--- src/rtl/sc_io_port_ctrl_pkg.sv ---
`default_nettype none
// ============================================================================
//  Module      : sc_io_pkg
//  Description : Shared definitions for the single-cycle computer I/O port
//                controller: register word offsets inside the I/O window,
//                the blanked-digit segment pattern and the active-low
//                7-segment decode table.
//  Revision    : 1.0 - initial release
// ============================================================================
package sc_io_pkg;

    // Word offsets inside the I/O window
    localparam logic [3:0] OFF_SW     = 4'h0;
    localparam logic [3:0] OFF_KEYLVL = 4'h1;
    localparam logic [3:0] OFF_KEYEVT = 4'h2;
    localparam logic [3:0] OFF_LED    = 4'h3;
    localparam logic [3:0] OFF_HEX0   = 4'h4;

    // All segments off (segments are active-low)
    localparam logic [6:0] SEG_OFF = 7'h7F;

    // Active-low hexadecimal glyph table, bit 0 = segment a
    function automatic logic [6:0] seg7_decode(input logic [3:0] value);
        logic [6:0] seg;
        case (value)
            4'h0:    seg = 7'h40;
            4'h1:    seg = 7'h79;
            4'h2:    seg = 7'h24;
            4'h3:    seg = 7'h30;
            4'h4:    seg = 7'h19;
            4'h5:    seg = 7'h12;
            4'h6:    seg = 7'h02;
            4'h7:    seg = 7'h78;
            4'h8:    seg = 7'h00;
            4'h9:    seg = 7'h10;
            4'hA:    seg = 7'h08;
            4'hB:    seg = 7'h03;
            4'hC:    seg = 7'h46;
            4'hD:    seg = 7'h21;
            4'hE:    seg = 7'h06;
            default: seg = 7'h0E;
        endcase
        return seg;
    endfunction

endpackage
`default_nettype wire

--- src/rtl/sc_io_port_ctrl_if.sv ---
`default_nettype none
// ============================================================================
//  Module      : sc_io_port_ctrl_if
//  Description : CPU-side memory-mapped access bus of the I/O controller.
//                Ports:
//                  addr  [3:0]  word offset inside the I/O window
//                  wdata [31:0] write data
//                  we           write strobe, sampled on the clock edge
//                  re           read strobe (side effects on the clock edge)
//                  rdata [31:0] read data, combinational from addr
//                master = CPU decode side, slave = the I/O controller.
//  Revision    : 1.0 - initial release
// ============================================================================
interface sc_io_port_ctrl_if;
    logic [3:0]  addr;
    logic [31:0] wdata;
    logic        we;
    logic        re;
    logic [31:0] rdata;

    modport master (output addr, output wdata, output we, output re, input  rdata);
    modport slave  (input  addr, input  wdata, input  we, input  re, output rdata);
endinterface
`default_nettype wire

--- src/rtl/sc_io_port_ctrl_debounce.sv ---
`default_nettype none
// ============================================================================
//  Module      : sc_io_debounce
//  Description : Per-bit two-flop synchroniser followed by a stability
//                counter. A bit's debounced level flips only after the
//                synchronised level has disagreed with it for
//                DEBOUNCE_CYCLES consecutive clocks.
//                Ports:
//                  clock, resetn   clock / asynchronous active-low reset
//                  din   [W-1:0]   raw asynchronous inputs, active-high
//                  dout  [W-1:0]   debounced level
//                  rise  [W-1:0]   high in the cycle whose edge raises dout
//  Revision    : 1.0 - initial release
// ============================================================================
module sc_io_debounce #(
    parameter int WIDTH           = 1,
    parameter int DEBOUNCE_CYCLES = 4
) (
    input  wire logic             clock,
    input  wire logic             resetn,
    input  wire logic [WIDTH-1:0] din,
    output logic      [WIDTH-1:0] dout,
    output logic      [WIDTH-1:0] rise
);

    localparam int             CW      = $clog2(DEBOUNCE_CYCLES);
    localparam logic [CW-1:0]  CNT_MAX = CW'(DEBOUNCE_CYCLES - 1);

    logic [WIDTH-1:0] r_sync1;
    logic [WIDTH-1:0] r_sync2;

    always_ff @(posedge clock or negedge resetn) begin
        if (!resetn) begin
            r_sync1 <= '0;
            r_sync2 <= '0;
        end else begin
            r_sync1 <= din;
            r_sync2 <= r_sync1;
        end
    end

    for (genvar b = 0; b < WIDTH; b++) begin : g_bit
        logic [CW-1:0] r_cnt;
        logic          r_deb;
        logic          w_flip;

        // The counter has already seen DEBOUNCE_CYCLES-1 disagreeing clocks;
        // this edge is the DEBOUNCE_CYCLES-th, so the new level is accepted.
        assign w_flip = (r_sync2[b] != r_deb) && (r_cnt == CNT_MAX);

        always_ff @(posedge clock or negedge resetn) begin
            if (!resetn) begin
                r_cnt <= '0;
                r_deb <= 1'b0;
            end else if (r_sync2[b] == r_deb) begin
                r_cnt <= '0;
            end else if (w_flip) begin
                r_cnt <= '0;
                r_deb <= ~r_deb;
            end else begin
                r_cnt <= r_cnt + CW'(1);
            end
        end

        assign dout[b] = r_deb;
        assign rise[b] = w_flip & ~r_deb;
    end

endmodule
`default_nettype wire

--- src/rtl/sc_io_port_ctrl.sv ---
`default_nettype none
// ============================================================================
//  Module      : sc_io_port_ctrl
//  Description : Memory-mapped I/O controller for the single-cycle computer.
//                Debounced switches and keys, sticky key-press flags
//                (clear-on-read and write-1-to-clear), a writable LED
//                register and per-digit hex registers with 7-segment decode.
//                Ports:
//                  clock, resetn      clock / asynchronous active-low reset
//                  bus (slave)        CPU register access
//                  sw   [N_SW-1:0]    raw switches, active-high
//                  key  [N_KEY-1:0]   raw keys, active-low
//                  hex  [7*N_HEX-1:0] segments, active-low, digit i at [7i+:7]
//                  led  [N_LED-1:0]   LED register
//  Revision    : 1.0 - initial release
// ============================================================================
module sc_io_port_ctrl
    import sc_io_pkg::*;
#(
    parameter int N_SW            = 10,
    parameter int N_KEY           = 4,
    parameter int N_HEX           = 6,
    parameter int N_LED           = 10,
    parameter int DEBOUNCE_CYCLES = 250000
) (
    input  wire logic               clock,
    input  wire logic               resetn,
    sc_io_port_ctrl_if.slave        bus,
    input  wire logic [N_SW-1:0]    sw,
    input  wire logic [N_KEY-1:0]   key,
    output logic      [7*N_HEX-1:0] hex,
    output logic      [N_LED-1:0]   led
);

    logic [N_SW-1:0]  w_sw_deb;
    logic [N_SW-1:0]  w_sw_rise;
    logic [N_KEY-1:0] w_key_deb;
    logic [N_KEY-1:0] w_key_rise;
    logic [N_KEY-1:0] w_evt_clr;
    logic [N_KEY-1:0] r_keyevt;
    logic [N_LED-1:0] r_led;
    logic [3:0]       w_hex_val   [N_HEX];
    logic             w_hex_blank [N_HEX];
    logic [31:0]      w_rdata;
    logic             w_evt_sel;
    logic             w_unused;

    // ------------------------------------------------------------------
    // Input conditioning
    // ------------------------------------------------------------------
    sc_io_debounce #(
        .WIDTH           (N_SW),
        .DEBOUNCE_CYCLES (DEBOUNCE_CYCLES)
    ) u_sw_debounce (
        .clock  (clock),
        .resetn (resetn),
        .din    (sw),
        .dout   (w_sw_deb),
        .rise   (w_sw_rise)
    );

    // Keys are inverted first so that the synchroniser reset level (0)
    // corresponds to "released".
    sc_io_debounce #(
        .WIDTH           (N_KEY),
        .DEBOUNCE_CYCLES (DEBOUNCE_CYCLES)
    ) u_key_debounce (
        .clock  (clock),
        .resetn (resetn),
        .din    (~key),
        .dout   (w_key_deb),
        .rise   (w_key_rise)
    );

    // ------------------------------------------------------------------
    // Key event flags: a read strobe clears all flags, a write clears the
    // flags selected by wdata; a press landing on the same edge wins.
    // ------------------------------------------------------------------
    assign w_evt_sel = (bus.addr == OFF_KEYEVT);
    assign w_evt_clr = ({N_KEY{bus.re & w_evt_sel}})
                     | ((bus.we & w_evt_sel) ? bus.wdata[N_KEY-1:0] : '0);

    always_ff @(posedge clock or negedge resetn) begin
        if (!resetn) begin
            r_keyevt <= '0;
        end else begin
            r_keyevt <= (r_keyevt & ~w_evt_clr) | w_key_rise;
        end
    end

    // ------------------------------------------------------------------
    // LED register
    // ------------------------------------------------------------------
    always_ff @(posedge clock or negedge resetn) begin
        if (!resetn) begin
            r_led <= '0;
        end else if (bus.we && (bus.addr == OFF_LED)) begin
            r_led <= bus.wdata[N_LED-1:0];
        end
    end

    assign led = r_led;

    // ------------------------------------------------------------------
    // Hex digit registers and segment decode
    // ------------------------------------------------------------------
    for (genvar i = 0; i < N_HEX; i++) begin : g_hex
        localparam logic [3:0] C_OFF = OFF_HEX0 + 4'(i);

        logic [3:0] r_val;
        logic       r_blank;

        always_ff @(posedge clock or negedge resetn) begin
            if (!resetn) begin
                r_val   <= 4'h0;
                r_blank <= 1'b1;
            end else if (bus.we && (bus.addr == C_OFF)) begin
                r_val   <= bus.wdata[3:0];
                r_blank <= bus.wdata[4];
            end
        end

        assign w_hex_val[i]   = r_val;
        assign w_hex_blank[i] = r_blank;
        assign hex[7*i +: 7]  = r_blank ? SEG_OFF : seg7_decode(r_val);
    end

    // ------------------------------------------------------------------
    // Read mux (combinational; KEYEVT reads return the pre-clear value)
    // ------------------------------------------------------------------
    always_comb begin
        w_rdata = '0;
        case (bus.addr)
            OFF_SW:     w_rdata = 32'(w_sw_deb);
            OFF_KEYLVL: w_rdata = 32'(w_key_deb);
            OFF_KEYEVT: w_rdata = 32'(r_keyevt);
            OFF_LED:    w_rdata = 32'(r_led);
            default: begin
                for (int i = 0; i < N_HEX; i++) begin
                    if (bus.addr == (OFF_HEX0 + 4'(i))) begin
                        w_rdata = {27'b0, w_hex_blank[i], w_hex_val[i]};
                    end
                end
            end
        endcase
    end

    assign bus.rdata = w_rdata;

    // Switch press edges and the upper write-data bits have no consumer.
    assign w_unused = &{1'b0, w_sw_rise, bus.wdata};

endmodule
`default_nettype wire
--- src/flat_wrapper.sv ---
// flat-port wrapper written by rule: the top's interface ports become plain ports
module sc_io_port_ctrl_flat import sc_io_pkg::*;
#(
    parameter int N_SW            = 10,
    parameter int N_KEY           = 4,
    parameter int N_HEX           = 6,
    parameter int N_LED           = 10,
    parameter int DEBOUNCE_CYCLES = 250000
)
  (clock, resetn, sw, key, hex, led, bus_addr, bus_wdata, bus_we, bus_re, bus_rdata);
  sc_io_port_ctrl_if bus_i ();
  input  wire logic clock;
  input  wire logic resetn;
  input  wire logic [N_SW-1:0] sw;
  input  wire logic [N_KEY-1:0] key;
  output logic      [7*N_HEX-1:0] hex;
  output logic      [N_LED-1:0] led;
  input wire logic [$bits(bus_i.addr)-1:0] bus_addr;
  input wire logic [$bits(bus_i.wdata)-1:0] bus_wdata;
  input wire logic [$bits(bus_i.we)-1:0] bus_we;
  input wire logic [$bits(bus_i.re)-1:0] bus_re;
  output wire logic [$bits(bus_i.rdata)-1:0] bus_rdata;
  assign bus_i.addr = bus_addr;
  assign bus_i.wdata = bus_wdata;
  assign bus_i.we = bus_we;
  assign bus_i.re = bus_re;
  assign bus_rdata = bus_i.rdata;
  sc_io_port_ctrl #(.N_SW(N_SW), .N_KEY(N_KEY), .N_HEX(N_HEX), .N_LED(N_LED), .DEBOUNCE_CYCLES(DEBOUNCE_CYCLES)) u_core (.clock(clock), .resetn(resetn), .bus(bus_i), .sw(sw), .key(key), .hex(hex), .led(led));
endmodule
--- config.mk ---
export PLATFORM = asap7
export DESIGN_NAME = sc_io_port_ctrl_flat
export DESIGN_NICKNAME = d
export VERILOG_FILES = /design/src/rtl/sc_io_port_ctrl_pkg.sv /design/src/rtl/sc_io_port_ctrl_if.sv /design/src/rtl/sc_io_port_ctrl_debounce.sv /design/src/rtl/sc_io_port_ctrl.sv /design/src/flat_wrapper.sv
export SDC_FILE = /design/constraint.sdc
export NUM_CORES = 1
export LEC_CHECK = 0
export ABC_AREA = 1
export BUFFER_PORTS_ARGS = -buffer_cell BUFx2_ASAP7_75t_R
export CORE_MARGIN = 2
export CORE_UTILIZATION = 45
export CORNER = WC
export DETAILED_ROUTE_END_ITERATION = 16
export PLACE_DENSITY_LB_ADDON = 0.08
export SYNTH_ARGS = -nofsm -noshare
export SYNTH_HDL_FRONTEND = slang
export SYNTH_SLANG_ARGS = --single-unit
--- constraint.sdc ---
# times in ps, capacitances in fF
create_clock -name clock -period 784 [get_ports clock]
set_clock_uncertainty 20 [all_clocks]
set_input_delay 0 -clock clock [delete_from_list [all_inputs] [get_ports clock]]
set_output_delay 0 -clock clock [all_outputs]
set_load 10 [all_outputs]
# After elaboration in Yosys (flattened, before gate mapping)
# Memory sizes are Yosys's and may differ from the RTL's.
# Cells that the tools add are included.
# word_totals
ff_bits	338
latchBits	0
ramBits	0
romBits	672
input_bits	54
output_inout_bits	84
word_cells	234
memories	6
# memory_table
memory	depth	width	rd	rd_ports_with_merged_regs	write_ports	line_no	source
(name not given)	16	7	1	0	0	sc_io_port_ctrl_pkg.sv:25	case (value)
(name not given)	16	7	1	0	0	sc_io_port_ctrl_pkg.sv:25	
(name not given)	16	7	1	0	0	sc_io_port_ctrl_pkg.sv:25	
(name not given)	16	7	1	0	0	sc_io_port_ctrl_pkg.sv:25	
(name not given)	16	7	1	0	0	sc_io_port_ctrl_pkg.sv:25	
(name not given)	16	7	1	0	0	sc_io_port_ctrl_pkg.sv:25	
# classes
add_sub_neg	14
mul	0
div	0
n_lt_le_gt_ge	0
n_eq_ne	51
shifts	0
n_mux	42
n_bitwise	39
reduce_logical	36
# op_table
cell	n
$mux 18	28
$add 18x1->18 const B	14
$eq 18x18->1 const B	14
$mux 7	6
$pmux 10 s4	1
$mux 5	6
$not 1->1	28
$reduce_and 2->1	14
$logic_and 1x1->1	21
$eq 4x3->1 const B	4
$eq 1x1->1	14
$ne 1x1->1	14
$eq 4x2->1 const B	2
$eq 4x4->1 const B	2
$not 4->4	2
$or 4x4->4	2
$and 1x1->1	6
$and 4x4->4	1
$eq 4x1->1 const B	1
$logic_not 4->1	1
$mux 4	1

# Depth between registers and ports, before layout
# Gate-level depths: netlist of the first run.
# logic_depth
ltp_word	8
depth_mapped	9
ltp_nobuf	8

# Hierarchy
# A second synthesis of the first run with hierarchy kept.
# hier_totals
hier_cells	2264
area_unflattened_um2	308.906
# by_module_without_submodules
mod	instances	cells_per_inst	area_per_inst_um2	seq_area_each_um2
sc_io_debounce at u_core.u_sw_debounce	1	1210	173.181	79.607
sc_io_debounce at u_core.u_key_debounce	1	505	71.850	31.843
sc_io_port_ctrl	1	549	63.875	16.680

# Worst setup path after synthesis of the first run
# OpenSTA, ideal clock, no wires.
# synth_path
path_type	reg-to-reg
startpoint	register u_core.u_sw_debounce.g_bit[5].r_cnt[0]
endpoint	register u_core.u_sw_debounce.g_bit[5].r_cnt[14]
setup_time_ps	37.5
t_arrival_ps	365.5
required_time_ps	726.5
slack_ps	361.0
stages_incl_launch_ff	7
path_cell_list	DFFASRHQNx1 -> NOR2x1 -> NAND2x1 -> NOR2x1 -> NAND2x1 -> XNOR2x2 -> NOR2x1
# synth_between
elab_chain_cells	4
# synth_lines
item	line_no	source
start, declared	sc_io_port_ctrl_debounce.sv:43	logic [CW-1:0] r_cnt;
start signal, assigned	sc_io_port_ctrl_debounce.sv:61	r_cnt <= r_cnt + CW'(1);
parallel branches: the longest is 2 deep, another holds $add 18x1->18	-	
$mux 18 (*)	sc_io_port_ctrl_debounce.sv:57	end else if (w_flip) begin
$mux 18 (*)	sc_io_port_ctrl_debounce.sv:55	end else if (r_sync2[b] == r_deb) begin
# Mark *: on every way between the ends.
# A chain may end at the register's enable or synchronous reset.

# Worst setup path in the final report of the first run
# layout_path
startpoint	register u_core.g_hex[1].r_val[0]
endpoint	output hex[8]
# layout_between
elab_chain_cells	2
# layout_lines
item	line_no	source
start, declared	sc_io_port_ctrl.sv:110	logic [3:0] r_val;
start signal, assigned	sc_io_port_ctrl.sv:118	r_val <= bus.wdata[3:0];
$mem_v2 16x7	-	
$mux 7	sc_io_port_ctrl.sv:125	assign hex[7*i +: 7] = r_blank ? SEG_OFF : seg7_decode(r_val);
end, declared	flat_wrapper.sv:16	output logic [7*N_HEX-1:0] hex;
# Every way passes these cells.

==> results.py, run 1 <==
metrics = {
    "floorplan": {
        "die_h_um": 30.4,
        "die-area_um2": 923,
        "rows": 97,
        "initial_utilization_pct": 45.5,
        "io_pins": 138,
        "die_x_um": 30.4,
        "core_area_um2": 689,
    },
    "worst_setup_path": {
        "worstPathCellList": "INVx1 > NAND2x1 > NAND2x1 > NOR2x1 > AND2x2 > OR3x1 > BUFx2",
        "worst-path-stages": 7,
        "cp-start-kind": "register",
        "critPathKind": "register to output pin",
        "worst-path-buf-inv": 2,
        "path_max_fanout": 6,
        "cp_slowest_cell": "DFFASRHQNx1",
        "crit_start": "u_core.g_hex[1].r_val[0]",
        "end_kind": "output pin",
        "r2r-start": "u_core.u_key_debounce.g_bit[2].r_cnt[0]",
        "cp.required_ps": 764,
        "cpMostUsedCell": "NAND2x1",
        "crit_family": "simple AND/OR/NAND/NOR gates",
        "reg2reg_depth": 6,
        "cp.arrival_ps": 566,
        "max_stage_delay_ps": 134,
    },
    "logic_synthesis": {
        "synth_top_area_share_pct": 40.9,
        "seq_area_frac_synth_pct": 40.9,
        "ys_warn_count": 1,
        "netlist_instances": 2402,
        "yosys-top-cells-area": "DFFASRHQNx1 41%, NOR2x1 12%, NAND2x1 10%",
        "synth_top_flop_cell": "DFFASRHQNx1",
        "ys_types": 33,
        "ys_ff_latch": 338,
        "async_reset_ff_share_pct": 100,
        "syn_avg_cell_area_um2": 0.130,
        "synth_top_area_cell": "DFFASRHQNx1",
        "synth.cell_area_um2": 313,
    },
    "detailed_routing": {
        "drt-m2-wl_um": 2450,
        "drt_iter0_markers": 479,
        "wl_um": 6110,
        "wl_per_cell_um": 1.88,
        "ant_nets": 0,
        "vias_per_cell": 6.54,
        "vias": 21243,
        "m3_length_um": 3140,
        "drc": 0,
        "wl_m4_um": 392,
        "dr.pass1.iters": 4,
    },
    "final_layout": {
        "fin_util_pct": 52.3,
        "final_nets": 3047,
        "drive_gt1_share_pct": 17.2,
        "fillers": 3834,
        "antenna_cells": 0,
        "syn2layout_area_growth_pct": 15.1,
    },
    "clock_network": {
        "cts_num_sinks": 338,
        "cts_buffer_depth": 3,
        "cts_root_buf": "BUFx8",
        "htreeDepth": 1,
        "clock_latency_ps": 133,
        "cts_tree": "done",
        "cts_buffers": 22,
        "clk_pin_slew_ps": 24,
    },
    "global_route": {
        "grt.m3_usage_pct": 16.8,
        "grt-ovfl-total": 0,
        "grtUsagem4_pct": 1.59,
        "busiest_layer": "M2",
        "grtUsageTotal_pct": 7.79,
        "grt_max_degree": 79,
        "m2_usage_pct": 18.1,
        "grt_pass1_wl_um": 9840,
        "first_global_vias": 20094,
    },
    "sta": {
        "rsz0062_at_grt": "no",
        "hold_viol": 0,
        "fin_ws_ps": 198,
        "tightest_slew_ps": 256,
        "max_freq_ghz": 1.71,
        "slew_viol_final": 0,
        "timing.setup.tns_ps": 0,
        "slew_headroom_pct": 20.1,
        "min_period_ps": 586,
        "finalSetupViolCount": 0,
        "min_period_over_period_pct": 74.7,
    },
    "place": {
        "hpwl_um": 4610,
        "dp_slack_ps": 327,
        "place_congestion": 0.567,
        "io_buffers": 93,
    },
    "power": {
        "power_leakage_nw": 3340,
        "ir_drop_mv": 1.95,
        "power_density_mw_per_mm2": 2430,
    },
    "hold_path": {
        "hp-class": "primary input to register",
        "whs_path_depth": 7,
        "min_from": "sw[8]",
    },
    "run": {
        "drv_cap": 0,
    },
    "outcome": {
        "status": "finished clean",
    },
}
==> path summary, 6_finish.rpt <==
| check | to | slack, ps |
|---|---|---|
| max reg2reg | u_core.u_key_debounce.g_bit[2].r_cnt[16] | 320 |
| max in group asynchronous | u_core.u_sw_debounce.g_bit[5].r_cnt[7] | 529 |
| min reg2reg | u_core.u_key_debounce.r_sync2[1] | 42 |
| min in group asynchronous | u_core.led[3] | 18 |
| min | u_core.u_sw_debounce.r_sync1[8] | 8 |
| max | hex[8] | 198 |
==> worst reg2reg max path, stage by stage, from the launching register on <==
cell and delay, ps:
DFFASRHQNx1 120, NOR3x1 58, NAND2x1 43, NOR2x1 37, INVx1 41, OAI21x1 61
AOI21x1 38
==> power by group <==
part           internal [mW]  leakage [nW]  switching, mW
combinational         0.0849          2500          0.190
sequential             0.264           655         0.0201
clock                  0.172           180          0.142
==> cell families (layout without fill, tap and decap cells) <==
kind of cell	Yosys count	count (layout)	share of synthesized area, %
compound gates	380	380	13.0
xor+xnor	56	56	2.87
buf+inv	415	660	6.30
flops	338	338	40.9
other cells	2	360	0.0279
simple gates	1211	1211	36.9
==> registers in the layout, indices dropped and copies added, names as in the netlist <==
register                           count
u_core.u_key_debounce.g_bit.r_deb      4
u_core.u_sw_debounce.g_bit.r_cnt     180
u_core.u_sw_debounce.r_sync2          10
u_core.u_key_debounce.r_sync2          4
u_core.u_sw_debounce.r_sync1          10
u_core.led                            10
u_core.g_hex.r_val                    24
u_core.u_key_debounce.r_sync1          4
u_core.g_hex.r_blank                   6
u_core.u_key_debounce.g_bit.r_cnt     72
u_core.u_sw_debounce.g_bit.r_deb      10
u_core.r_keyevt                        4
==> synth_stat cells (4+ instances only) <==
library cell / n
NOR2x1: 418
INVx1: 360
NAND2x1: 359
DFFASRHQNx1: 338
AND3x1: 143
AO21x1: 129
AND2x2: 99
OAI21x1: 95
NAND3x1: 92
AOI21x1: 91
BUFx2: 53
OR3x1: 42
XOR2x2: 38
OA21x2: 31
NOR3x1: 28
XNOR2x2: 18
OA211x2: 10
AND4x1: 8
AO22x1: 8
NAND2x2: 8
OR2x2: 7
AO32x1: 5
AOI22x1: 5
AO221x1: 4
==> cells in the final DEF, fill, tap and decap left out, types with 10 or more instances in the layout <==
cell / netlist / final
NOR2x1: 418 / 418
INVx1: 360 / 360
NAND2x1: 359 / 359
DFFASRHQNx1: 338 / 338
TIEHIx1: 1 / 338
BUFx2: 53 / 259
AND3x1: 143 / 143
AO21x1: 129 / 129
AND2x2: 99 / 99
OAI21x1: 95 / 95
NAND3x1: 92 / 92
AOI21x1: 91 / 91
OR3x1: 42 / 42
XOR2x2: 38 / 38
OA21x2: 31 / 31
NOR3x1: 28 / 28
TIELOx1: 1 / 22
BUFx16f: 0 / 20
XNOR2x2: 18 / 18
OA211x2: 10 / 10
==> area by class of cell <==
class / count / area [um2] / share of cell area, %
clock buffers: 31 / 8.12 / 2.25
well taps: 243 / 7.09 / 1.97
tie cells: 360 / 15.7 / 4.37
flip-flops and latches: 338 / 128 / 35.6
multi-input cells: 1647 / 165 / 45.9
inverters: 362 / 15.9 / 4.40
clock inverters: 5 / 0.642 / 0.178
repair buffers: 262 / 19.5 / 5.41
==> routing by layer <==
metal / up-vias / share of wire, %
M1: 8371 / -
M2: 12051 / 40
M3: 702 / 51
M4: 119 / 6.4
M5: 0 / 2.1
M6: 0 / 0
M7: - / 0
==> repair_timing <==
item                                   4_1_cts  5_1_grt
setup buffers                                0        0
hold buffers                               164        0
endpoints found under the hold margin      293        0
==> metrics by stage <==
stage                     total power [mW]  cell area (um2)  instances  hold WS (ps)
after global routing                 0.910              360       3248          1.57
after floorplan                      0.505              329       2760         -62.8
after CTS                            0.886              360       3248         0.368
after global placement               0.556              340       3048         -13.1
final                                0.877              360       3248          7.68
after detailed placement             0.557              340       3048         -13.1
No activity file was read; power rests on OpenSTA's default activity.
==> run 2, diff against run 1 <==
--- a/config.mk
+++ b/config.mk
@@ -5,7 +5,7 @@
 export SDC_FILE = /design/constraint.sdc
 export NUM_CORES = 1
 export LEC_CHECK = 0
-export ABC_AREA = 1
+export ABC_AREA = 0
 export BUFFER_PORTS_ARGS = -buffer_cell BUFx2_ASAP7_75t_R
 export CORE_MARGIN = 2
 export CORE_UTILIZATION = 45
==> constraint.sdc (replaced) <==
# times in ps, capacitances in fF
create_clock -name clock -period 534 [get_ports clock]
set_clock_uncertainty 20 [all_clocks]
set_input_delay 0 -clock clock [delete_from_list [all_inputs] [get_ports clock]]
set_output_delay 0 -clock clock [all_outputs]
set_load 10 [all_outputs]
==> run 2 against run 1 <==
Effect of this change: sequential share of layout area rose by 5.5 points; combinational power rose by 58%; cell count fell by 19%; die area fell by 15%; global-route usage rose by 0.13 points; non-clock buffer count rose by 125; first-iteration DRC count rose by 15%; utilization rose by 2.6 points; synthesized area fell by 17%; sequential power rose by 49%; sequential cell count did not move; critical path depth fell by 1; highest routed layer unchanged.
==> results.py, run 2 <==
metrics = {
    "outcome": {
        "status": "finished clean",
    },
    "logic_synthesis": {
        "ys_warn_count": 1,
        "ys_types": 36,
        "synth_top_flop_cell": "DFFASRHQNx1",
        "syn_avg_cell_area_um2": 0.146,
        "yosys-top-cells-area": "DFFASRHQNx1 49%, AND3x1 6.9%, NAND2x1 6.9%",
        "synth_top_area_cell": "DFFASRHQNx1",
        "netlist_instances": 1777,
        "synth_most_common_cell": "DFFASRHQNx1",
        "synth.cell_area_um2": 259,
        "seq_area_frac_synth_pct": 49.4,
        "async_reset_ff_share_pct": 100,
        "ys_ff_latch": 338,
        "synth_top_area_share_pct": 49.4,
        "ys_top_cells_by_count": "338 x DFFASRHQNx1, 205 x AND3x1, 205 x NAND2x1, 164 x INVx1, 114 x OR3x1",
    },
    "worst_setup_path": {
        "cp_slowest_cell": "DFFASRHQNx1",
        "cp.required_ps": 514,
        "worstPathCellList": "BUFx3 > NOR2x1 > AO21x1 > AO33x2 > OR4x1 > BUFx6f",
        "timing.rr.end": "u_core.u_key_debounce.g_bit[1].r_cnt[16]",
        "end_kind": "output pin",
        "path_max_fanout": 3,
        "reg2reg_depth": 5,
        "r2r_slack_ps": 30,
        "max_stage_delay_ps": 94,
        "cp.arrival_ps": 506,
        "r2r-start": "u_core.u_key_debounce.g_bit[1].r_cnt[6]",
        "cp-start-kind": "register",
        "critPathKind": "register to output pin",
    },
    "global_route": {
        "grt_max_degree": 72,
        "grt_pass1_wl_um": 8540,
        "grtUsageTotal_pct": 7.92,
        "first_global_vias": 16881,
        "grt-ovfl-total": 0,
    },
    "floorplan": {
        "die_h_um": 28.0,
        "die-area_um2": 784,
        "core_area_um2": 568,
        "die_x_um": 28.0,
        "io_pins": 138,
        "initial_utilization_pct": 45.6,
        "rows": 88,
    },
    "final_layout": {
        "finalNonFillerCells": 2647,
        "fillers": 3094,
        "final_nets": 2510,
        "largest_reg_flops": 180,
        "regArea_um2": 128,
        "layout_commonest_cell": "BUFx2",
        "top_register": "u_core.u_sw_debounce.g_bit.r_cnt",
        "reg_top3": "u_core.u_sw_debounce.g_bit.r_cnt: 180 flops, u_core.u_key_debounce.g_bit.r_cnt: 72 flops, u_core.g_hex.r_val: 24 flops",
        "final_cell_mix": "352 x BUFx2, 338 x DFFASRHQNx1, 338 x TIEHIx1",
        "syn2layout_area_growth_pct": 20.5,
        "multi_input_area_um2": 117,
        "drive_gt1_share_pct": 30.3,
        "antenna_cells": 0,
    },
    "power": {
        "pwr-share-clk_pct": 35.2,
        "combPwrFrac_pct": 33.0,
        "power_leakage_nw": 3110,
        "p_seq_share_pct": 31.8,
        "ir_drop_mv": 1.93,
        "p_switching_mw": 0.502,
        "p_int_mw": 0.828,
        "netSwitchingFraction_pct": 37.7,
        "power_density_mw_per_mm2": 4270,
    },
    "run": {
        "drv_cap": 0,
    },
    "detailed_routing": {
        "ant_nets": 0,
        "vias": 18616,
        "drt-m2-wl_um": 2130,
        "wl_m4_um": 389,
        "dr.pass1.iters": 4,
        "wl_um": 5300,
        "m3_length_um": 2680,
        "drt_iter0_markers": 553,
        "vias_per_cell": 7.03,
        "wl_per_cell_um": 2.00,
        "drc": 0,
    },
    "sta": {
        "min_period_ps": 526,
        "rsz0062_at_grt": "yes",
        "slew_viol_final": 0,
        "finalSetupViolCount": 0,
        "hold_viol": 0,
        "tightest_slew_ps": 203,
        "hold_ws_ps": 6.04,
        "slew_headroom_pct": 36.7,
        "max_freq_ghz": 1.90,
        "min_period_over_period_pct": 98.5,
        "fin_ws_ps": 8.19,
    },
    "hold_path": {
        "hp-class": "primary input to register",
        "min_to": "u_core.u_sw_debounce.r_sync1[0]",
        "min_from": "sw[0]",
        "whs_path_depth": 7,
    },
    "clock_network": {
        "cts_buffers": 21,
        "cts_buffer_depth": 3,
        "cts_tree": "done",
        "htreeDepth": 1,
        "clock_latency_ps": 133,
        "cts_num_sinks": 338,
        "clk_pin_slew_ps": 23,
        "cts_root_buf": "BUFx8",
    },
    "place": {
        "dp.cells": 2394,
        "dp_slack_ps": 35.8,
        "place_congestion": 0.581,
        "io_buffers": 93,
        "hpwl_um": 3690,
    },
}
==> run 2: cell count changes after synthesis, moves of 26 or more <==
cell     before  now
NOR3x1       28    0
AO21x1      129   64
OA211x2      10   36
BUFx2        53   89
NOR2x1      418   43
INVx1       360  164
AOI21x1      91   11
OR2x2         7   61
OR4x1         2   89
OAI21x1      95   59
OR3x1        42  114
AND3x1      143  205
NAND3x1      92    2
NAND2x1     359  205
==> run 2: critical path: cells and delay by family, from the launching register on <==
family          cells  cell delay, ps
compound gates      2             100
buf+inv             2              82
flops               1              94
simple gates        2              93
==> run 2: repair_timing <==
action,in CTS,in global routing
endpoints found under the setup margin,24,17
endpoints found under the hold margin,396,0
setup buffers,33,10
hold buffers,172,0
pin swaps,1,4
==> run 2: area by class of cell <==
cell class,instances,area share (%)
Tap cell,176,1.64
Clock inverter,5,0.159
Inverter,164,2.32
Sequential cell,338,41.0
Timing Repair Buffer,387,9.53
Multi-Input combinational cell,1184,37.6
Tie cell,360,5.04
Clock buffer,33,2.70
==> run 2: worst max-delay path by stage <==
stage	startpoint	to	slack [ps]	cells past startpoint
2_1_floorplan	u_core.u_sw_debounce.g_bit[4].r_cnt[1]	u_core.u_sw_debounce.g_bit[4].r_cnt[16]	1	5
3_3_place_gp	u_core.u_sw_debounce.g_bit[4].r_cnt[3]	u_core.u_sw_debounce.g_bit[4].r_cnt[14]	38	6
3_5_place_dp	u_core.u_sw_debounce.g_bit[4].r_cnt[3]	u_core.u_sw_debounce.g_bit[4].r_cnt[14]	36	6
4_1_cts	u_core.g_hex[2].r_val[2]	bus_rdata[2]	0.5	6
5_1_grt	u_core.g_hex[2].r_val[2]	bus_rdata[2]	-7	6
6_report	u_core.g_hex[2].r_val[2]	bus_rdata[2]	8	6
==> run 2: logic make-up after synthesis <==
group	count (synthesis)	synth area share [%]
buffers and inverters	253	5.27
adders and majority gates	6	0.304
AOI/OAI and AO/OA	240	10.1
and+or+nand+nor	862	30.2
xor gates and xnor gates	76	4.70
DFF	338	49.4
other	2	0.0337
==> run 2: layer usage <==
layer	track usage (%)	vias to the layer above	part of all wire, %
M4	1.69	98	7.3
M7	0	-	0
M3	16.5	790	51
M1	-	7051	-
M5	0.968	0	1.8
M6	0	0	0
M2	19.3	10677	40
==> run 2: power by group through the flow <==
stage,sequential [mW],combinational [mW],clock [mW]
floorplan,0.426,0.323,0
global placement,0.443,0.378,0
finish,0.424,0.440,0.470
global route,0.425,0.459,0.498
detailed placement,0.444,0.380,0
CTS,0.426,0.430,0.480
==> run 2: stage by stage <==
stage	cell area [um2]	util (%)	TNS [ps]	total power [mW]
3_5_place_dp	287	50.4	0	0.823
2_1_floorplan	275	-	0	0.749
6_report	312	55.0	0	1.33
5_1_grt	312	55.0	-6.85	1.38
4_1_cts	311	54.7	0	1.34
3_3_place_gp	287	50.4	0	0.821
==> run 3, diff against run 2 <==
--- a/config.mk
+++ b/config.mk
@@ -14,4 +14,6 @@
 export PLACE_DENSITY_LB_ADDON = 0.08
 export SYNTH_ARGS = -nofsm -noshare
 export SYNTH_HDL_FRONTEND = slang
+export SYNTH_HIERARCHICAL = 1
+export SYNTH_MINIMUM_KEEP_SIZE = 0
 export SYNTH_SLANG_ARGS = --single-unit
==> run 3 against run 2 <==
Effect of this change: via count grew 4.1%; clock-buffer cell count is the same; setup slack gained 5.4 ps; critical path type unchanged; synthesized area grew 7.9%; register-to-register slack gained 32 ps; largest power group unchanged; routed wire length grew 4.6%; critical path depth shrank 1; non-clock buffer count shrank 51.
==> results.py, run 3 <==
metrics = {
    "outcome": {
        "status": "finished clean",
    },
    "detailed_routing": {
        "wl_per_cell_um": 2.07,
        "vias": 19382,
        "drt_iter0_markers": 553,
        "vias_per_cell": 7.23,
        "dr.pass1.iters": 4,
        "ant_nets": 0,
        "wl_um": 5540,
        "drc": 0,
    },
    "final_layout": {
        "final_nets": 2537,
        "largest_reg_flops": 180,
        "reg_top3": "u_core/u_sw_debounce/g_bit.r_cnt: 180 flops, u_core/u_key_debounce/g_bit.r_cnt: 72 flops, u_core/g_hex.r_val: 24 flops",
        "fin_util_pct": 52.8,
        "antenna_cells": 0,
        "final_cell_mix": "338 x DFFASRHQNx1, 338 x TIEHIx1, 322 x BUFx2",
        "design_area_um2": 322,
        "finalNonFillerCells": 2681,
        "syn2layout_area_growth_pct": 15.2,
        "drive_gt1_share_pct": 29.5,
        "top_register": "u_core/u_sw_debounce/g_bit.r_cnt",
    },
    "floorplan": {
        "io_pins": 138,
        "die_x_um": 28.9,
        "die_h_um": 28.9,
        "die-area_um2": 837,
        "rows": 91,
        "initial_utilization_pct": 45.9,
        "core_area_um2": 610,
    },
    "sta": {
        "hold_viol": 0,
        "tightest_slew_ps": 177,
        "max_freq_ghz": 1.92,
        "timing.setup.tns_ps": 0,
        "finalSetupViolCount": 0,
        "rsz0062_at_grt": "no",
        "min_period_ps": 520,
        "fin_ws_ps": 13.6,
        "slew_headroom_pct": 44.6,
        "min_period_over_period_pct": 97.5,
        "slew_viol_final": 0,
        "hold_ws_ps": 11.0,
    },
    "worst_setup_path": {
        "end_kind": "output pin",
        "cp.arrival_ps": 500,
        "reg2reg_depth": 4,
        "r2r_slack_ps": 61,
        "cp-start-kind": "register",
        "r2r-start": "u_core/u_sw_debounce/g_bit[4].r_cnt[1]",
        "cp.required_ps": 514,
        "path_max_fanout": 7,
        "crit_start": "u_core/g_hex[1].r_val[3]",
        "timing.rr.end": "u_core/u_sw_debounce/g_bit[4].r_cnt[12]",
        "critPathKind": "register to output pin",
    },
    "place": {
        "placed_area_um2": 299,
        "hpwl_um": 3910,
        "dp_slack_ps": 70.0,
        "dp.cells": 2451,
        "place_congestion": 0.564,
        "io_buffers": 93,
    },
    "hold_path": {
        "min_from": "bus_wdata[8]",
        "hp-class": "primary input to register",
        "min_to": "u_core/led[8]",
        "whs_path_depth": 7,
    },
    "global_route": {
        "grt_max_degree": 65,
        "first_global_vias": 17566,
        "grt_pass1_wl_um": 8780,
        "grtUsageTotal_pct": 7.71,
        "grt-ovfl-total": 0,
    },
    "clock_network": {
        "clock_latency_ps": 132,
        "cts_num_sinks": 338,
        "cts_buffer_depth": 3,
        "htreeDepth": 1,
        "cts_buffers": 22,
        "clk_pin_slew_ps": 24,
        "cts_tree": "done",
        "cts_root_buf": "BUFx8",
    },
    "logic_synthesis": {
        "netlist_instances": 1923,
        "ys_warn_count": 35,
        "synth.cell_area_um2": 280,
        "syn_avg_cell_area_um2": 0.146,
    },
    "power": {
        "total_power_mw": 1.29,
        "power_density_mw_per_mm2": 4000,
        "ir_drop_mv": 2.23,
        "power_leakage_nw": 3180,
    },
    "run": {
        "drv_cap": 0,
    },
}
## run 3: layer usage
metal / GRT usage [%] / wire length [um] / up-vias
M1: - / - / 7379
M2: 18.9 / 2280 / 11134
M3: 15.7 / 2720 / 756
M4: 1.44 / 368 / 111
M5: 1.57 / 170 / 2
M6: 0 / 0 / 0
M7: 0 / 0 / -
## run 3: how the worst max path moves through the flow
stage	to	depth (start not counted)
3_5_place_dp	u_core/u_sw_debounce/g_bit[4].r_cnt[12]	4
4_1_cts	bus_rdata[0]	5
6_report	hex[12]	5
3_3_place_gp	u_core/u_sw_debounce/g_bit[4].r_cnt[12]	4
5_1_grt	hex[6]	6
2_1_floorplan	u_core/u_sw_debounce/g_bit[3].r_cnt[15]	7
## run 3: worst max-delay path: stages, from the launching register on
cell and delay (ps):
DFFASRHQNx1 114, BUFx6f 45, OR4x1 57, OA211x2 55, INVx1 28, BUFx2 67
## run 3: power by group
group / internal, mW / leakage [nW] / switching (mW) / total [mW]
Combinational: 0.145 / 2310 / 0.246 / 0.393
Sequential: 0.398 / 673 / 0.0235 / 0.422
Clock: 0.263 / 189 / 0.211 / 0.474
Total: 0.806 / 3180 / 0.480 / 1.29
## run 3: what timing repair did
item                                    CTS  global route
gates cloned                              0             0
hold endpoints to repair                396             0
hold buffers                            171             0
endpoints found under the setup margin    6            10
setup buffers                             6            13
## run 3: area by class of cell
class | count | area, um2
clock buffer | 33 | 8.47
clock inverter | 7 | 0.569
fill | 3270 | 288
inverter | 166 | 7.30
multi-input combinational | 1259 | 132
sequential | 338 | 128
tap | 182 | 5.31
tie | 360 | 15.7
timing repair buffer | 336 | 25.2
